<file path="src/rtl/gray_pkg.sv">
// Shared types and Gray/binary conversion helpers for the Gray burst controller.
package gray_pkg;

    // Widest Gray code the helpers handle; callers zero-extend narrower
    // values in and size-cast the result back to their own width.
    localparam int GRAY_MAX_W = 32;

    typedef logic [GRAY_MAX_W-1:0] gray_word_t;

    typedef enum logic {
        IDLE = 1'b0,
        RUN  = 1'b1
    } gb_state_t;

    // Binary to reflected Gray: each Gray bit is the XOR of adjacent binary bits.
    function automatic gray_word_t bin2gray(input gray_word_t b);
        return b ^ (b >> 1);
    endfunction

    // Gray to binary: prefix XOR running down from the MSB. Zero-extended
    // upper bits contribute nothing, so one wide routine serves every width.
    function automatic gray_word_t gray2bin(input gray_word_t g);
        gray_word_t b;
        b[GRAY_MAX_W-1] = g[GRAY_MAX_W-1];
        for (int i = GRAY_MAX_W - 2; i >= 0; i--) begin
            b[i] = b[i+1] ^ g[i];
        end
        return b;
    endfunction

endpackage

</file>
<file path="src/rtl/gray_core.sv">
// Gray-code counter datapath: a binary register stepped up or down by one,
// with its value presented as a Gray code.
module gray_core
    import gray_pkg::*;
#(
    parameter int N = 5
) (
    input  logic         clk,
    input  logic         rst,
    input  logic         load,
    input  logic [N-1:0] load_val,
    input  logic         en,
    input  logic         down,
    output logic [N-1:0] g
);

    logic [N-1:0] bin;

    // Binary counter: load has priority over stepping; wraps modulo 2^N.
    always_ff @(posedge clk) begin
        // NOTE: state registers use non-blocking assignments so every flop
        // samples pre-edge values, independent of block ordering.
        if (rst) begin
            bin <= '0;
        end else if (load) begin
            bin <= load_val;
        end else if (en) begin
            bin <= down ? bin - N'(1) : bin + N'(1);
        end
    end

    assign g = N'(bin2gray(gray_word_t'(bin)));

endmodule

</file>
<file path="src/rtl/gray_burst_ctrl.sv">
// Command-driven burst sequencer: accepts a (start, length, direction) command,
// then streams that many consecutive Gray codes over a valid/ready interface.
module gray_burst_ctrl
    import gray_pkg::*;
#(
    parameter int N = 5
) (
    input  logic         clk,
    input  logic         rst,
    input  logic         cmd_valid,
    output logic         cmd_ready,
    input  logic [N-1:0] cmd_start,
    input  logic [N-1:0] cmd_len,
    input  logic         cmd_down,
    input  logic         abort,
    output logic         g_valid,
    input  logic         g_ready,
    output logic [N-1:0] g_code,
    output logic         g_last,
    output logic         busy,
    output logic         done
);

    gb_state_t    state;
    logic [N-1:0] remaining;
    logic         down_q;
    logic         done_q;

    logic         accept;
    logic         handshake;
    logic         at_last;
    logic         core_en;
    logic [N-1:0] start_bin;
    logic [N-1:0] core_g;

    // Ready depends only on registered state and reset, never on cmd_valid.
    assign cmd_ready = (state == IDLE) && !rst;
    assign accept    = cmd_valid && cmd_ready;

    assign at_last   = (remaining == '0);
    assign handshake = (state == RUN) && g_ready;

    // Only a non-final handshake advances the counter; the final code stays
    // on g_code after the burst ends.
    assign core_en   = handshake && !at_last;

    assign start_bin = N'(gray2bin(gray_word_t'(cmd_start)));

    gray_core #(
        .N (N)
    ) u_core (
        .clk      (clk),
        .rst      (rst),
        .load     (accept),
        .load_val (start_bin),
        .en       (core_en),
        .down     (down_q),
        .g        (core_g)
    );

    // Burst FSM with remaining-count, latched direction and the done pulse.
    always_ff @(posedge clk) begin
        if (rst) begin
            state     <= IDLE;
            remaining <= '0;
            down_q    <= 1'b0;
            done_q    <= 1'b0;
        end else begin
            // NOTE: done defaults low every cycle so it can only ever be a
            // single-cycle pulse, set by the one branch that ends a burst.
            done_q <= 1'b0;
            case (state)
                IDLE: begin
                    if (accept) begin
                        remaining <= cmd_len;
                        down_q    <= cmd_down;
                        state     <= RUN;
                    end
                end
                RUN: begin
                    if (handshake && at_last) begin
                        // Final code accepted: completes even if abort is high.
                        state  <= IDLE;
                        done_q <= 1'b1;
                    end else begin
                        if (handshake) begin
                            remaining <= remaining - N'(1);
                        end
                        if (abort) begin
                            state <= IDLE;
                        end
                    end
                end
                default: state <= IDLE;
            endcase
        end
    end

    assign g_valid = (state == RUN);
    assign busy    = (state == RUN);
    assign g_last  = (state == RUN) && at_last;
    assign g_code  = core_g;
    assign done    = done_q;

endmodule

</file>
<file path="config.mk">
export PLATFORM = asap7
export DESIGN_NAME = gray_burst_ctrl
export DESIGN_NICKNAME = d
export VERILOG_FILES = /design/src/rtl/gray_pkg.sv /design/src/rtl/gray_core.sv /design/src/rtl/gray_burst_ctrl.sv
export SDC_FILE = /design/constraint.sdc
export NUM_CORES = 1
export LEC_CHECK = 0
export BUFFER_PORTS_ARGS = -buffer_cell BUFx2_ASAP7_75t_R
export CAP_MARGIN = 20
export CORE_MARGIN = 1
export CORE_UTILIZATION = 50
export CORNER = TC
export CTS_BUF_LIST = BUFx8_ASAP7_75t_R
export CTS_CLUSTER_DIAMETER = 20
export CTS_CLUSTER_SIZE = 20
export DETAILED_ROUTE_END_ITERATION = 8
export PLACE_DENSITY = 0.79
export SLEW_MARGIN = 40
export SYNTH_ARGS = -nofsm -noshare
export SYNTH_HDL_FRONTEND = slang
export SYNTH_SLANG_ARGS = --single-unit
</file>
<file path="constraint.sdc">
# times in ps, capacitances in fF
create_clock -name clk -period 260 [get_ports clk]
set_input_delay 26 -clock clk [delete_from_list [all_inputs] [get_ports clk]]
set_output_delay 26 -clock clk [all_outputs]
set_load 2 [all_outputs]
</file>
======== Yosys cells after proc, flatten, opt, wreduce, memory -nomap -nowiden ========
Cells that the tools add are included.
Widths: inputs -> output; s select.
word-level totals
  input bits .............................. 16
  register bits ........................... 13
cells by class
  reduce and logical (&&, ||, !) cells .... 13
  muxes and demuxes ....................... 12
  bitwise operators ....................... 6
  add/subtract/negate cells ............... 3
  eq/ne operators ......................... 3
operator list
  operator             count
  $mux 5               6
  $pmux 5 s2           1
  $sub 5x1->5 const B  2
  $logic_and 1x1->1    6
  $add 5x1->5 const B  1
  $logic_not 5->1      1
  $xor 5x4->5          1
  $mux 1               4
  $ne 2x2->1 const B   2
  $xor 1x1->1          4
  $reduce_and 3->1     1
  $logic_not 1->1      2
  $ne 2x1->1 const B   1
  $pmux 1 s2           1
  $reduce_and 2->1     1
  $reduce_bool 2->1    1
  $reduce_or 2->1      1
  $not 1->1            1

======== Depth between registers and ports, before layout ========
Gate-level depths: netlist (run 1).
  depth after elaboration ................. 5
  gate-level depth with buffers ........... 7
  mapped depth without buffers ............ 6

======== Cells and area by module ========
From an unflattened synthesis (run 1), not the netlist that was laid out.
unflattened totals
  cell total of the unflattened synthesis .. 117
  area, all modules ....................... 14.770 µm²
by module, submodules not included
  module           times used  area an instance (µm²)  cells an instance  sequential area each (µm²)
  gray_burst_ctrl  1           7.611                   61                 2.333
  gray_core        1           7.159                   56                 1.458

======== Worst setup path after synthesis (run 1) ========
Ideal clock, no wire load.
  path type ............................... flip-flop to flip-flop
  start point ............................. register remaining[0]
  end point ............................... register remaining[0]
  library setup time ...................... 20.1 ps
  buffers on the path ..................... 2
  slack ................................... -2.6 ps
  arrival ................................. 242.5 ps
  stages on the path, launching flop included .. 8
  cells stage by stage .................... DFFHQNx1 -> AND5x1 -> OR3x1 -> BUFx6f -> NAND2x2 -> BUFx12f -> OA21x2 -> OA211x2
on the way
  word-level cells in the longest chain between the ends .. 4
  elaborated cells on any way between the ends .. 8
ends and longest elaborated chain
  item                                                   line                                          RTL
  start: declaration                                     gray_burst_ctrl.sv:25                         logic [N-1:0] remaining;
  start signal: assignment                               gray_burst_ctrl.sv:75                         remaining <= cmd_len;
  start signal: assignment                               gray_burst_ctrl.sv:87                         remaining <= remaining - N'(1);
  $sub 5x1->5 / $logic_not 5->1 (equally long branches)  gray_burst_ctrl.sv:87, gray_burst_ctrl.sv:40
  $mux 5 / $logic_and 1x1->1 (equally long branches)     gray_burst_ctrl.sv:86, gray_burst_ctrl.sv:81
  $mux 5 / $ne 2x2->1 (equally long branches)            --
  $pmux 5 s2 / $reduce_and 3->1 (equally long branches)  --
Parallel ways exist; a longest one is shown, timed or not. The select of a mux whose other input is x is not followed.
A chain may end at the register's enable or synchronous reset.

======== Worst setup path after layout (run 1) ========
  start point ............................. register remaining[1]
  end point ............................... register u_core.bin[0]
on the way
  word-level cells in the longest chain between the ends .. 4
ends and longest elaborated chain
  item                         line                   RTL
  $logic_not 5->1              gray_burst_ctrl.sv:40  assign at_last = (remaining == '0);
  $logic_not 1->1              gray_burst_ctrl.sv:45  assign core_en = handshake && !at_last;
  $logic_and 1x1->1            gray_burst_ctrl.sv:45
  $reduce_bool 2->1 (no line)  --
  end signal: assignment       gray_core.sv:26        bin <= load_val;
  end signal: assignment       gray_core.sv:28        bin <= down ? bin - N'(1) : bin + N'(1);
  end: declaration             gray_core.sv:17        logic [N-1:0] bin;
No other way between the ends.

==> metrics.md, run 1 <==
| Metric | Value |
|---|---|
| Post-synthesis compound-gate area fraction | `23.6%` |
| Logic pwr share | `36.1%` |
| Hpwl dp | `211 um` |
| Util after Layout | `70.2%` |
| Drt via density | `5.86` |
| Clock power frac | `29.4%` |
| Cell Pwr Density | `12000 nW/um^2` |
| Synth async-reset ratio | `0%` |
| Switching power | `60.4 uW` |
| Switching Share | `28.6%` |
| Crit-path max FO | `6` |
| CTS HTree Levels | `1` |
| CTS tree | `built` |
| Core ar. | `24.9 sq um` |
| Clock-pin slew on the worst setup and hold paths | `12 ps` |
| Area contributors post-synth | `DFFHQNx1 (28%), XOR2x2 (9.5%), AO21x1 (5.8%)` |
| Hold crit path type | `primary input to flop` |
| Critical Path End Type | `flop` |
| Top Ports | `26` |
| Crit share post-route | `94.7%` |
| Detailed Routing Iterations Pass 1 | `2` |
| Slew Viols, Final | `0` |
| Critical Path Source Type | `flop` |
| Fin. Hold Viols | `0` |
| Most frequent cell after synthesis | `INVx1` |
| RSZ-0062 raised after global routing | `false` |
| Vias in the first global route | `1026` |
| First-pass GRT wire length | `432 um` |
| Synth Instances | `109` |
| Wire length per cell | `1.47 um` |
| Num CTS Buffers | `3` |
| Initial core utilization | `54.2%` |
| Fill cells | `136` |
| Sequential share of power | `34.5%` |
| Antenna cells | `0` |
| Die height | `7.20 um` |
| Internal | `150 uW` |
| Site row count | `18` |
| Top cells by count, synth | `INVx1 (16), DFFHQNx1 (13), AO21x1 (9)` |
| Final critical-path setup slack | `13.8 ps` |
| Adder-cell area share of the yosys netlist | `1.51%` |
| Post-synthesis simple-gate area fraction | `22.3%` |
| Clock Latency Late Sink | `43 ps` |
| Setup tns final | `0 ps` |
| GRT Total Usage | `6.36%` |
| Largest net degree at the start of global routing | `13` |
| CTS Root Cell | `BUFx8` |
| Net count reported at finish | `164` |
| CTS Buffer Depth | `2` |
| Sequential area share after synthesis | `28.0%` |
| Netlist Area Pre-Place | `13.5 sq um` |
| Gr ovfl total | `0` |
| Pre-CTS WS | `3.86 ps` |
| Top FF cell, synth | `DFFHQNx1` |
| Worst-Margin Slew | `63.0 ps` |
| Xor and xnor fraction of the mapped netlist area | `13.1%` |
| Ys Warns | `1` |
| Final setup vio count | `0` |
| Routability congestion estimate | `0.485` |
| Register area | `3.81 sq um` |
| Final ANT Viol Nets | `0` |
| Max frequency | `4060 MHz` |
| Critical Path RT | `299 ps` |
| Critical path type | `flop to flop` |
| Largest family of logic cells by synthesized area | `compound AO/OA/AOI/OAI gates` |
| Layout cell share with drive strength beyond 1 | `54.8%` |
| Max transition margin | `80.3%` |
| Clock Sinks | `13` |
| Synth area leader | `DFFHQNx1` |
| Drc violations | `0` |
| CP max stage cell | `DFFHQNx1` |
| Yosys reg bits | `13` |
| Leak pwr | `16.2 nW` |
| Synthesis-to-layout area growth | `29.6%` |
| Post-CTS Resized | `0` |
| Final min period | `246 ps` |
| Mapped Avg Cell Area | `0.124 sq um` |
| Initial DRC count | `46` |
| Vias | `1067` |
| WHS Path Cells | `2` |
| Yosys cell types | `31` |
| Status | `finished, final reports clean` |
| Max-Cap Viols | `0` |
| Syn nets | `126` |
| Area of the multi-input gates | `8.18 sq um` |
| Synth top area share | `28.0%` |
| Overall power | `211 uW` |
| Worst vdd ir | `6.83 mV` |
| Die span in x | `7.20 um` |
| Die Area | `51.8 sq um` |
| Total Wirelength | `267 um` |
| Skew final | `1.18 ps` |
| Cell Chain, Critical Path | `AND5x1, OR3x1, BUFx3, AND2x2, AO21x1, OA211x2` |
| CP peak stage delay | `62 ps` |
| CP Data Arrival Time | `285 ps` |
| FF-to-FF path depth | `6` |
| Port Buffers | `25` |
==> stage by stage <==
| step | instances | instance area (sq um) | hold WS (ps) |
|---|---|---|---|
| after floorplan | 109 | 13.5 | 27.9 |
| after global placement | 176 | 16.8 | 49.3 |
| after detailed placement | 176 | 16.8 | 49.0 |
| after CTS | 180 | 17.3 | 3.02 |
| after global routing | 182 | 17.5 | 3.69 |
| final | 182 | 17.5 | 3.53 |
==> sequential cells by signal (all words and copies together), names as in the netlist <==
signal and cells:
u_core.bin 5, done 1, down_q 1, busy 1, remaining 5
==> worst max-delay path: cells and delay by family, from the launching register on <==
family	cells	cell delay [ps]
AOI/OAI and AO/OA	2	54
DFF	1	62
buffers and inverters	1	29
and+or+nand+nor	3	95
==> layer usage <==
| metal | wire (um) | global-route usage (%) |
|---|---|---|
| M4 | 35 | 3.11 |
| M2 | 107 | 15.6 |
| M6 | 0 | 0 |
| M3 | 116 | 11.2 |
| M7 | 0 | 0 |
| M5 | 7 | 1.34 |
==> power by group through the flow <==
stage                     Clock [mW]  Combinational, mW  Sequential, mW
after floorplan                    0             0.0552          0.0766
final                         0.0620             0.0762          0.0727
after global routing          0.0638             0.0793          0.0731
after detailed placement           0             0.0746          0.0746
after global placement             0             0.0737          0.0744
after CTS                     0.0621             0.0748          0.0730
==> repair_timing <==
| item | CTS | global route |
|---|---|---|
| setup buffers | 0 | 2 |
| endpoints found under the setup margin | 0 | 1 |
| hold endpoints to repair | 0 | 0 |
| hold buffers | 0 | 0 |
==> final cells by class <==
| type | count | share of cell area (%) |
|---|---|---|
| clock inverters | 1 | 0.333 |
| well taps | 36 | 5.99 |
| clock buffers | 3 | 3.00 |
| multi-input cells | 72 | 46.7 |
| inverters | 17 | 4.33 |
| repair buffers | 40 | 17.9 |
| flip-flops and latches | 13 | 21.7 |
==> cell usage in the layout (no fill, tap or decap), types with 4 or more instances in the layout <==
cell | synthesis | final
OA21x2 | 7 | 7
BUFx3 | 1 | 15
OA211x2 | 4 | 4
AND2x2 | 6 | 6
AO21x1 | 9 | 9
DFFHQNx1 | 13 | 12
BUFx2 | 4 | 25
INVx1 | 16 | 16
AOI21x1 | 4 | 4
XOR2x2 | 8 | 8
OR3x1 | 6 | 6
AND4x1 | 4 | 4
==> path summary, 6_finish.rpt <==
check                                   from            end  slack [ps]
worst max-delay path            remaining[1]  u_core.bin[0]          14
worst max register to register  remaining[1]  u_core.bin[0]          14
worst min register to register  remaining[4]   remaining[4]          76
worst min-delay path                 g_ready           done           4
==> logic make-up (layout without fill, tap and decap cells) <==
family	Yosys count	after routing
simple gates	31	31
xor+xnor	11	11
compound gates	29	29
buf+inv	24	61
fa+ha+maj	1	1
flops	13	13
Power figures use the tool's default switching activity.
==> run 2, diff against run 1 <==
Settings changed: ABC_AREA from default to 1, CORE_UTILIZATION 50 to 52, PLACE_DENSITY 0.79 to 0.8.
==> run 2 against run 1 <==
  * Wire length up 12%
  * Cell count up 16%
  * Die area rose by 17%
  * Area after synthesis grew 29%
  * Highest routed layer unchanged
  * Register-to-register slack got worse by 4 ps
  * Utilization decreased by 6.3 points
  * Global-route usage grew 0.52 points
  * Critical endpoint is now remaining[1]
==> metrics.md, run 2 <==
| Metric | Value |
|---|---|
| Status | `finished, final reports clean` |
| CP Data Arrival Time | `281 ps` |
| Hold crit path type | `primary input to flop` |
| Initial core utilization | `53.7%` |
| Die height | `7.79 um` |
| Worst-Margin Slew | `89.6 ps` |
| Site row count | `21` |
| Hpwl dp | `259 um` |
| Largest regs | `remaining (5), u_core.bin (5)` |
| Vias | `1199` |
| Flop-to-flop setup slack | `10 ps` |
| Antenna cells | `0` |
| CTS HTree Levels | `1` |
| RSZ-0062 raised after global routing | `false` |
| First-pass GRT wire length | `518 um` |
| Synth top area share | `21.7%` |
| Ys Warns | `1` |
| Post-CTS Resized | `0` |
| Final ANT Viol Nets | `0` |
| Core ar. | `32.5 sq um` |
| Net count reported at finish | `187` |
| Final setup vio count | `0` |
| Wire length per cell | `1.42 um` |
| Detailed Routing Iterations Pass 1 | `5` |
| Slew Viols, Final | `0` |
| Overall power | `243 uW` |
| Top FF cell, synth | `DFFHQNx1` |
| Top cells by count, synth | `AOI21x1 (17), INVx1 (16), DFFHQNx1 (13)` |
| Clock Sinks | `13` |
| Sequential area share after synthesis | `21.7%` |
| Max-Cap Viols | `0` |
| Util after Layout | `64.0%` |
| Worst vdd ir | `6.19 mV` |
| # Post-CTS Setup Buffers | `0` |
| Cell Pwr Density | `11700 nW/um^2` |
| Worst r2r src | `busy` |
| CTS tree | `built` |
| Clock Latency Late Sink | `43 ps` |
| Largest net degree at the start of global routing | `10` |
| Leak pwr | `17.3 nW` |
| Max frequency | `4000 MHz` |
| Gr ovfl total | `0` |
| Most frequent cells in the layout | `BUFx2 (25), INVx1 (17), AOI21x1 (17)` |
| Critical Path RT | `291 ps` |
| Skew final | `0.901 ps` |
| Critical Path End Type | `flop` |
| Crit-path max FO | `9` |
| Area contributors post-synth | `DFFHQNx1 (22%), AOI21x1 (11%), XOR2x2 (8.3%)` |
| Drt via density | `5.68` |
| Syn nets | `153` |
| Crit share post-route | `96.2%` |
| Max transition margin | `72.0%` |
| CTS Buffer Depth | `2` |
| GRT Total Usage | `6.88%` |
| Most common cell after layout, fill and taps aside | `BUFx2` |
| Critical Path Source Type | `flop` |
| Clock-pin slew on the worst setup and hold paths | `12 ps` |
| Synth async-reset ratio | `0%` |
| Mapped Avg Cell Area | `0.128 sq um` |
| Total Wirelength | `299 um` |
| End of the worst register-to-register path | `remaining[1]` |
| Top Ports | `26` |
| Hold Path End | `down_q` |
| Most frequent cell after synthesis | `AOI21x1` |
| WHS Path Cells | `2` |
| Critical path type | `flop to flop` |
| Yosys cell types | `27` |
| Fill cells | `170` |
| Synthesis-to-layout area growth | `19.1%` |
| Port Buffers | `25` |
| Routability congestion estimate | `0.470` |
| Die span in x | `7.79 um` |
| Num CTS Buffers | `3` |
| Drc violations | `0` |
| Die Area | `60.7 sq um` |
| Final min period | `250 ps` |
| Yosys reg bits | `13` |
| Initial DRC count | `16` |
| Layout cell share with drive strength beyond 1 | `42.6%` |
| # hold bufs at CTS | `0` |
| Setup tns final | `0 ps` |
| Register area | `3.79 sq um` |
| Netlist Area Pre-Place | `17.4 sq um` |
| Area of the multi-input gates | `11.1 sq um` |
| CTS Root Cell | `BUFx8` |
| FF-to-FF path depth | `7` |
| Fin. Hold Viols | `0` |
| Synth area leader | `DFFHQNx1` |
| Hold Path Origin | `cmd_down` |
| Vias in the first global route | `1250` |
| Synth Instances | `136` |
## run 2: metrics by stage
stage	instance area (sq um)	worst slack [ps]	std cells	hold slack, ps
after floorplan	17.4	12.3	136	33.9
after global placement	20.2	9.93	207	51.6
after detailed placement	20.2	5.77	207	52.8
after CTS	20.8	10.7	211	6.26
after global routing	20.8	0.654	211	5.86
final	20.8	9.81	211	5.79
## run 2: worst max-delay path by stage
stage / startpoint / to / slack (ps) / cells after the start
final: busy / remaining[1] / 10 / 7
after global routing: busy / remaining[1] / 0.7 / 7
after CTS: busy / remaining[1] / 11 / 7
after detailed placement: busy / u_core.bin[3] / 6 / 6
after global placement: busy / u_core.bin[3] / 10 / 6
after floorplan: u_core.bin[1] / u_core.bin[4] / 12 / 7
## run 2: logic make-up (layout without fill, tap and decap cells)
family                   after synthesis  count (layout)  share of synthesized area [%]
flip-flops                            13              13                           21.7
adder cells (fa/ha/maj)                1               1                           1.17
AND/OR/NAND/NOR                       44              44                           27.2
AO/OA/AOI/OAI                         39              39                           25.3
XOR/XNOR                              11              11                           10.1
buffers and inverters                 28              61                           14.5
## run 2: critical path, stage by stage, from the launching register on
cell      delay (ps)
DFFHQNx1          88
INVx8             20
NAND2x2           19
AOI21x1           23
NOR2x2            25
BUFx3             32
OAI21x1           15
AOI21x1           14
## run 2: where the power goes
part / total [mW] / leakage [nW] / internal, mW / switching (mW)
combinational: 0.106 / 13.6 / 0.0510 / 0.0548
sequential: 0.0763 / 2.92 / 0.0685 / 0.00776
clock: 0.0613 / 0.742 / 0.0398 / 0.0215
## run 2: layer usage
layer	global-route usage [%]	up-vias	routed length, um	part of all wire (%)
M7	0	-	0	0
M6	0	0	0	0
M5	4.00	0	18	6.0
M4	1.33	17	15	5.0
M3	15.2	45	155	52
M2	12.9	640	108	36
M1	-	497	-	-
## run 2: cell type report
cell class | instances | share of cell area [%]
repair buffers | 37 | 13.8
flip-flops and latches | 13 | 18.3
clock inverters | 1 | 0.211
inverters | 20 | 5.76
multi-input cells | 95 | 53.5
well taps | 42 | 5.90
clock buffers | 3 | 2.53
==> run 3, diff against run 2 <==
Settings changed: CORE_UTILIZATION 52 to 55.
Clock period 260 ps to 300 ps, I/O delays scaled along.
==> run 3 against run 2 <==
  * Global-route usage down 0.40 points
  * Cell count fell by 5.7%
  * Highest routed layer unchanged
  * Largest cell class unchanged
  * Wire length shrank 10%
  * Sequential share of layout area rose by 0.86 points
  * Utilization rose by 2.0 points
  * First-iteration DRC count did not move
  * Non-clock buffer count down 10
  * Register-to-register slack better by 36 ps
  * Count of clock-buffer cells in the layout unchanged
==> metrics.md, run 3 (synthesis results as in run 2) <==
| Metric | Value |
|---|---|
| Max transition margin | `76.7%` |
| Clock Latency Late Sink | `43 ps` |
| Leak pwr | `15.9 nW` |
| # placed instances | `195` |
| Site row count | `20` |
| Most common cell after layout, fill and taps aside | `BUFx2` |
| Core ar. | `30.0 sq um` |
| Wire length per cell | `1.35 um` |
| CP max stage cell | `DFFHQNx1` |
| Most common cell on crit path | `NOR2x2` |
| GRT Total Usage | `6.48%` |
| Net count reported at finish | `177` |
| Hpwl dp | `226 um` |
| Routability congestion estimate | `0.471` |
| Critical path type | `flop to flop` |
| Worst vdd ir | `5.86 mV` |
| Die span in x | `7.63 um` |
| Gr ovfl total | `0` |
| Clock Sinks | `13` |
| Layout cell share with drive strength beyond 1 | `39.0%` |
| Initial core utilization | `58.1%` |
| CTS Buffer Depth | `2` |
| CTS HTree Levels | `1` |
| Drt via density | `5.71` |
| Top Ports | `26` |
| First-pass GRT wire length | `487 um` |
| Fin. Hold Viols | `0` |
| Drc violations | `0` |
| Critical Path RT | `332 ps` |
| Top Family by Delay on Critical Path | `simple AND/OR/NAND/NOR gates` |
| Clock-pin slew on the worst setup and hold paths | `13 ps` |
| Final min period | `254 ps` |
| Cell Chain, Critical Path | `NAND2x2, NOR3x2, AOI21x1, NOR2x2, AO21x2, NOR2x2` |
| CP peak stage delay | `70 ps` |
| Overall power | `204 uW` |
| Num CTS Buffers | `3` |
| Slew Viols, Final | `0` |
| Skew final | `0.751 ps` |
| Hold crit path type | `primary input to flop` |
| Synthesis-to-layout area growth | `13.7%` |
| Max frequency | `3930 MHz` |
| Worst-Margin Slew | `74.7 ps` |
| Final ANT Viol Nets | `0` |
| Critical Path End Type | `flop` |
| Vias in the first global route | `1189` |
| # hold bufs at CTS | `0` |
| Placed cell area | `19.3 sq um` |
| # Post-CTS Setup Buffers | `0` |
| Setup tns final | `0 ps` |
| Fin cells | `199` |
| Post-CTS Resized | `0` |
| CP Data Arrival Time | `287 ps` |
| CTS tree | `built` |
| Worst path buffer plus inverter count | `0` |
| Vias | `1137` |
| Largest regs | `remaining (5), u_core.bin (5)` |
| Crit-path max FO | `12` |
| Initial DRC count | `16` |
| Most frequent cells in the layout | `BUFx2 (25), INVx1 (17), AOI21x1 (17)` |
| Total Wirelength | `269 um` |
| Largest net degree at the start of global routing | `13` |
| Die Area | `58.2 sq um` |
| Max-Cap Viols | `0` |
| Hold_ws | `8.33 ps` |
| Final setup vio count | `0` |
| CTS Root Cell | `BUFx8` |
| Critical Path Source Type | `flop` |
| Cell Pwr Density | `10300 nW/um^2` |
| Detailed Routing Iterations Pass 1 | `2` |
| Design Area, Final | `19.8 sq um` |
| RSZ-0062 raised after global routing | `false` |
| Die height | `7.63 um` |
| Crit share post-route | `84.8%` |
| Antenna cells | `0` |
| Status | `finished, final reports clean` |
| Port Buffers | `25` |
[run 3: cell count changes in the layout (fill, tap and decap cells not counted), sizes merged]
cell / change
BUF: -10
[run 3: stage by stage]
step | utilization [%] | setup WS, ps
detailed placement | 64.1 | 41.1
finish | 66.0 | 45.7
floorplan | - | 52.3
global placement | 64.1 | 46.1
global route | 66.0 | 36.3
CTS | 66.0 | 46.0
[run 3: power by group]
group | internal, mW | total, mW | leakage, nW | switching, mW
Combinational | 0.0392 | 0.0826 | 12.2 | 0.0434
Clock | 0.0345 | 0.0535 | 0.742 | 0.0190
Sequential | 0.0594 | 0.0681 | 2.92 | 0.00867
[run 3: metal layers]
metal	vias up	part of all wire, %	GRT usage [%]	routed length [um]
M1	477	-	-	-
M2	586	40	14.6	108
M3	56	46	12.0	124
M4	18	7.4	1.84	20
M5	0	5.9	3.46	16
M6	0	0	0	0
M7	-	0	0	0
[run 3: cell type report]
type | instances | area [sq um]
Multi-Input combinational cell | 95 | 11.1
Fill cell | 167 | 10.2
Sequential cell | 13 | 3.79
Timing Repair Buffer | 27 | 2.00
Inverter | 20 | 1.20
Tap cell | 40 | 1.17
Clock buffer | 3 | 0.525
Clock inverter | 1 | 0.0437
[run 3: final timing paths]
path                start       endpoint  slack, ps  cells after the start
min              cmd_down         down_q          8                      2
min reg2reg  remaining[2]   remaining[2]         64                      1
max          remaining[0]  u_core.bin[4]         46                      6
max reg2reg  remaining[0]  u_core.bin[4]         46                      6
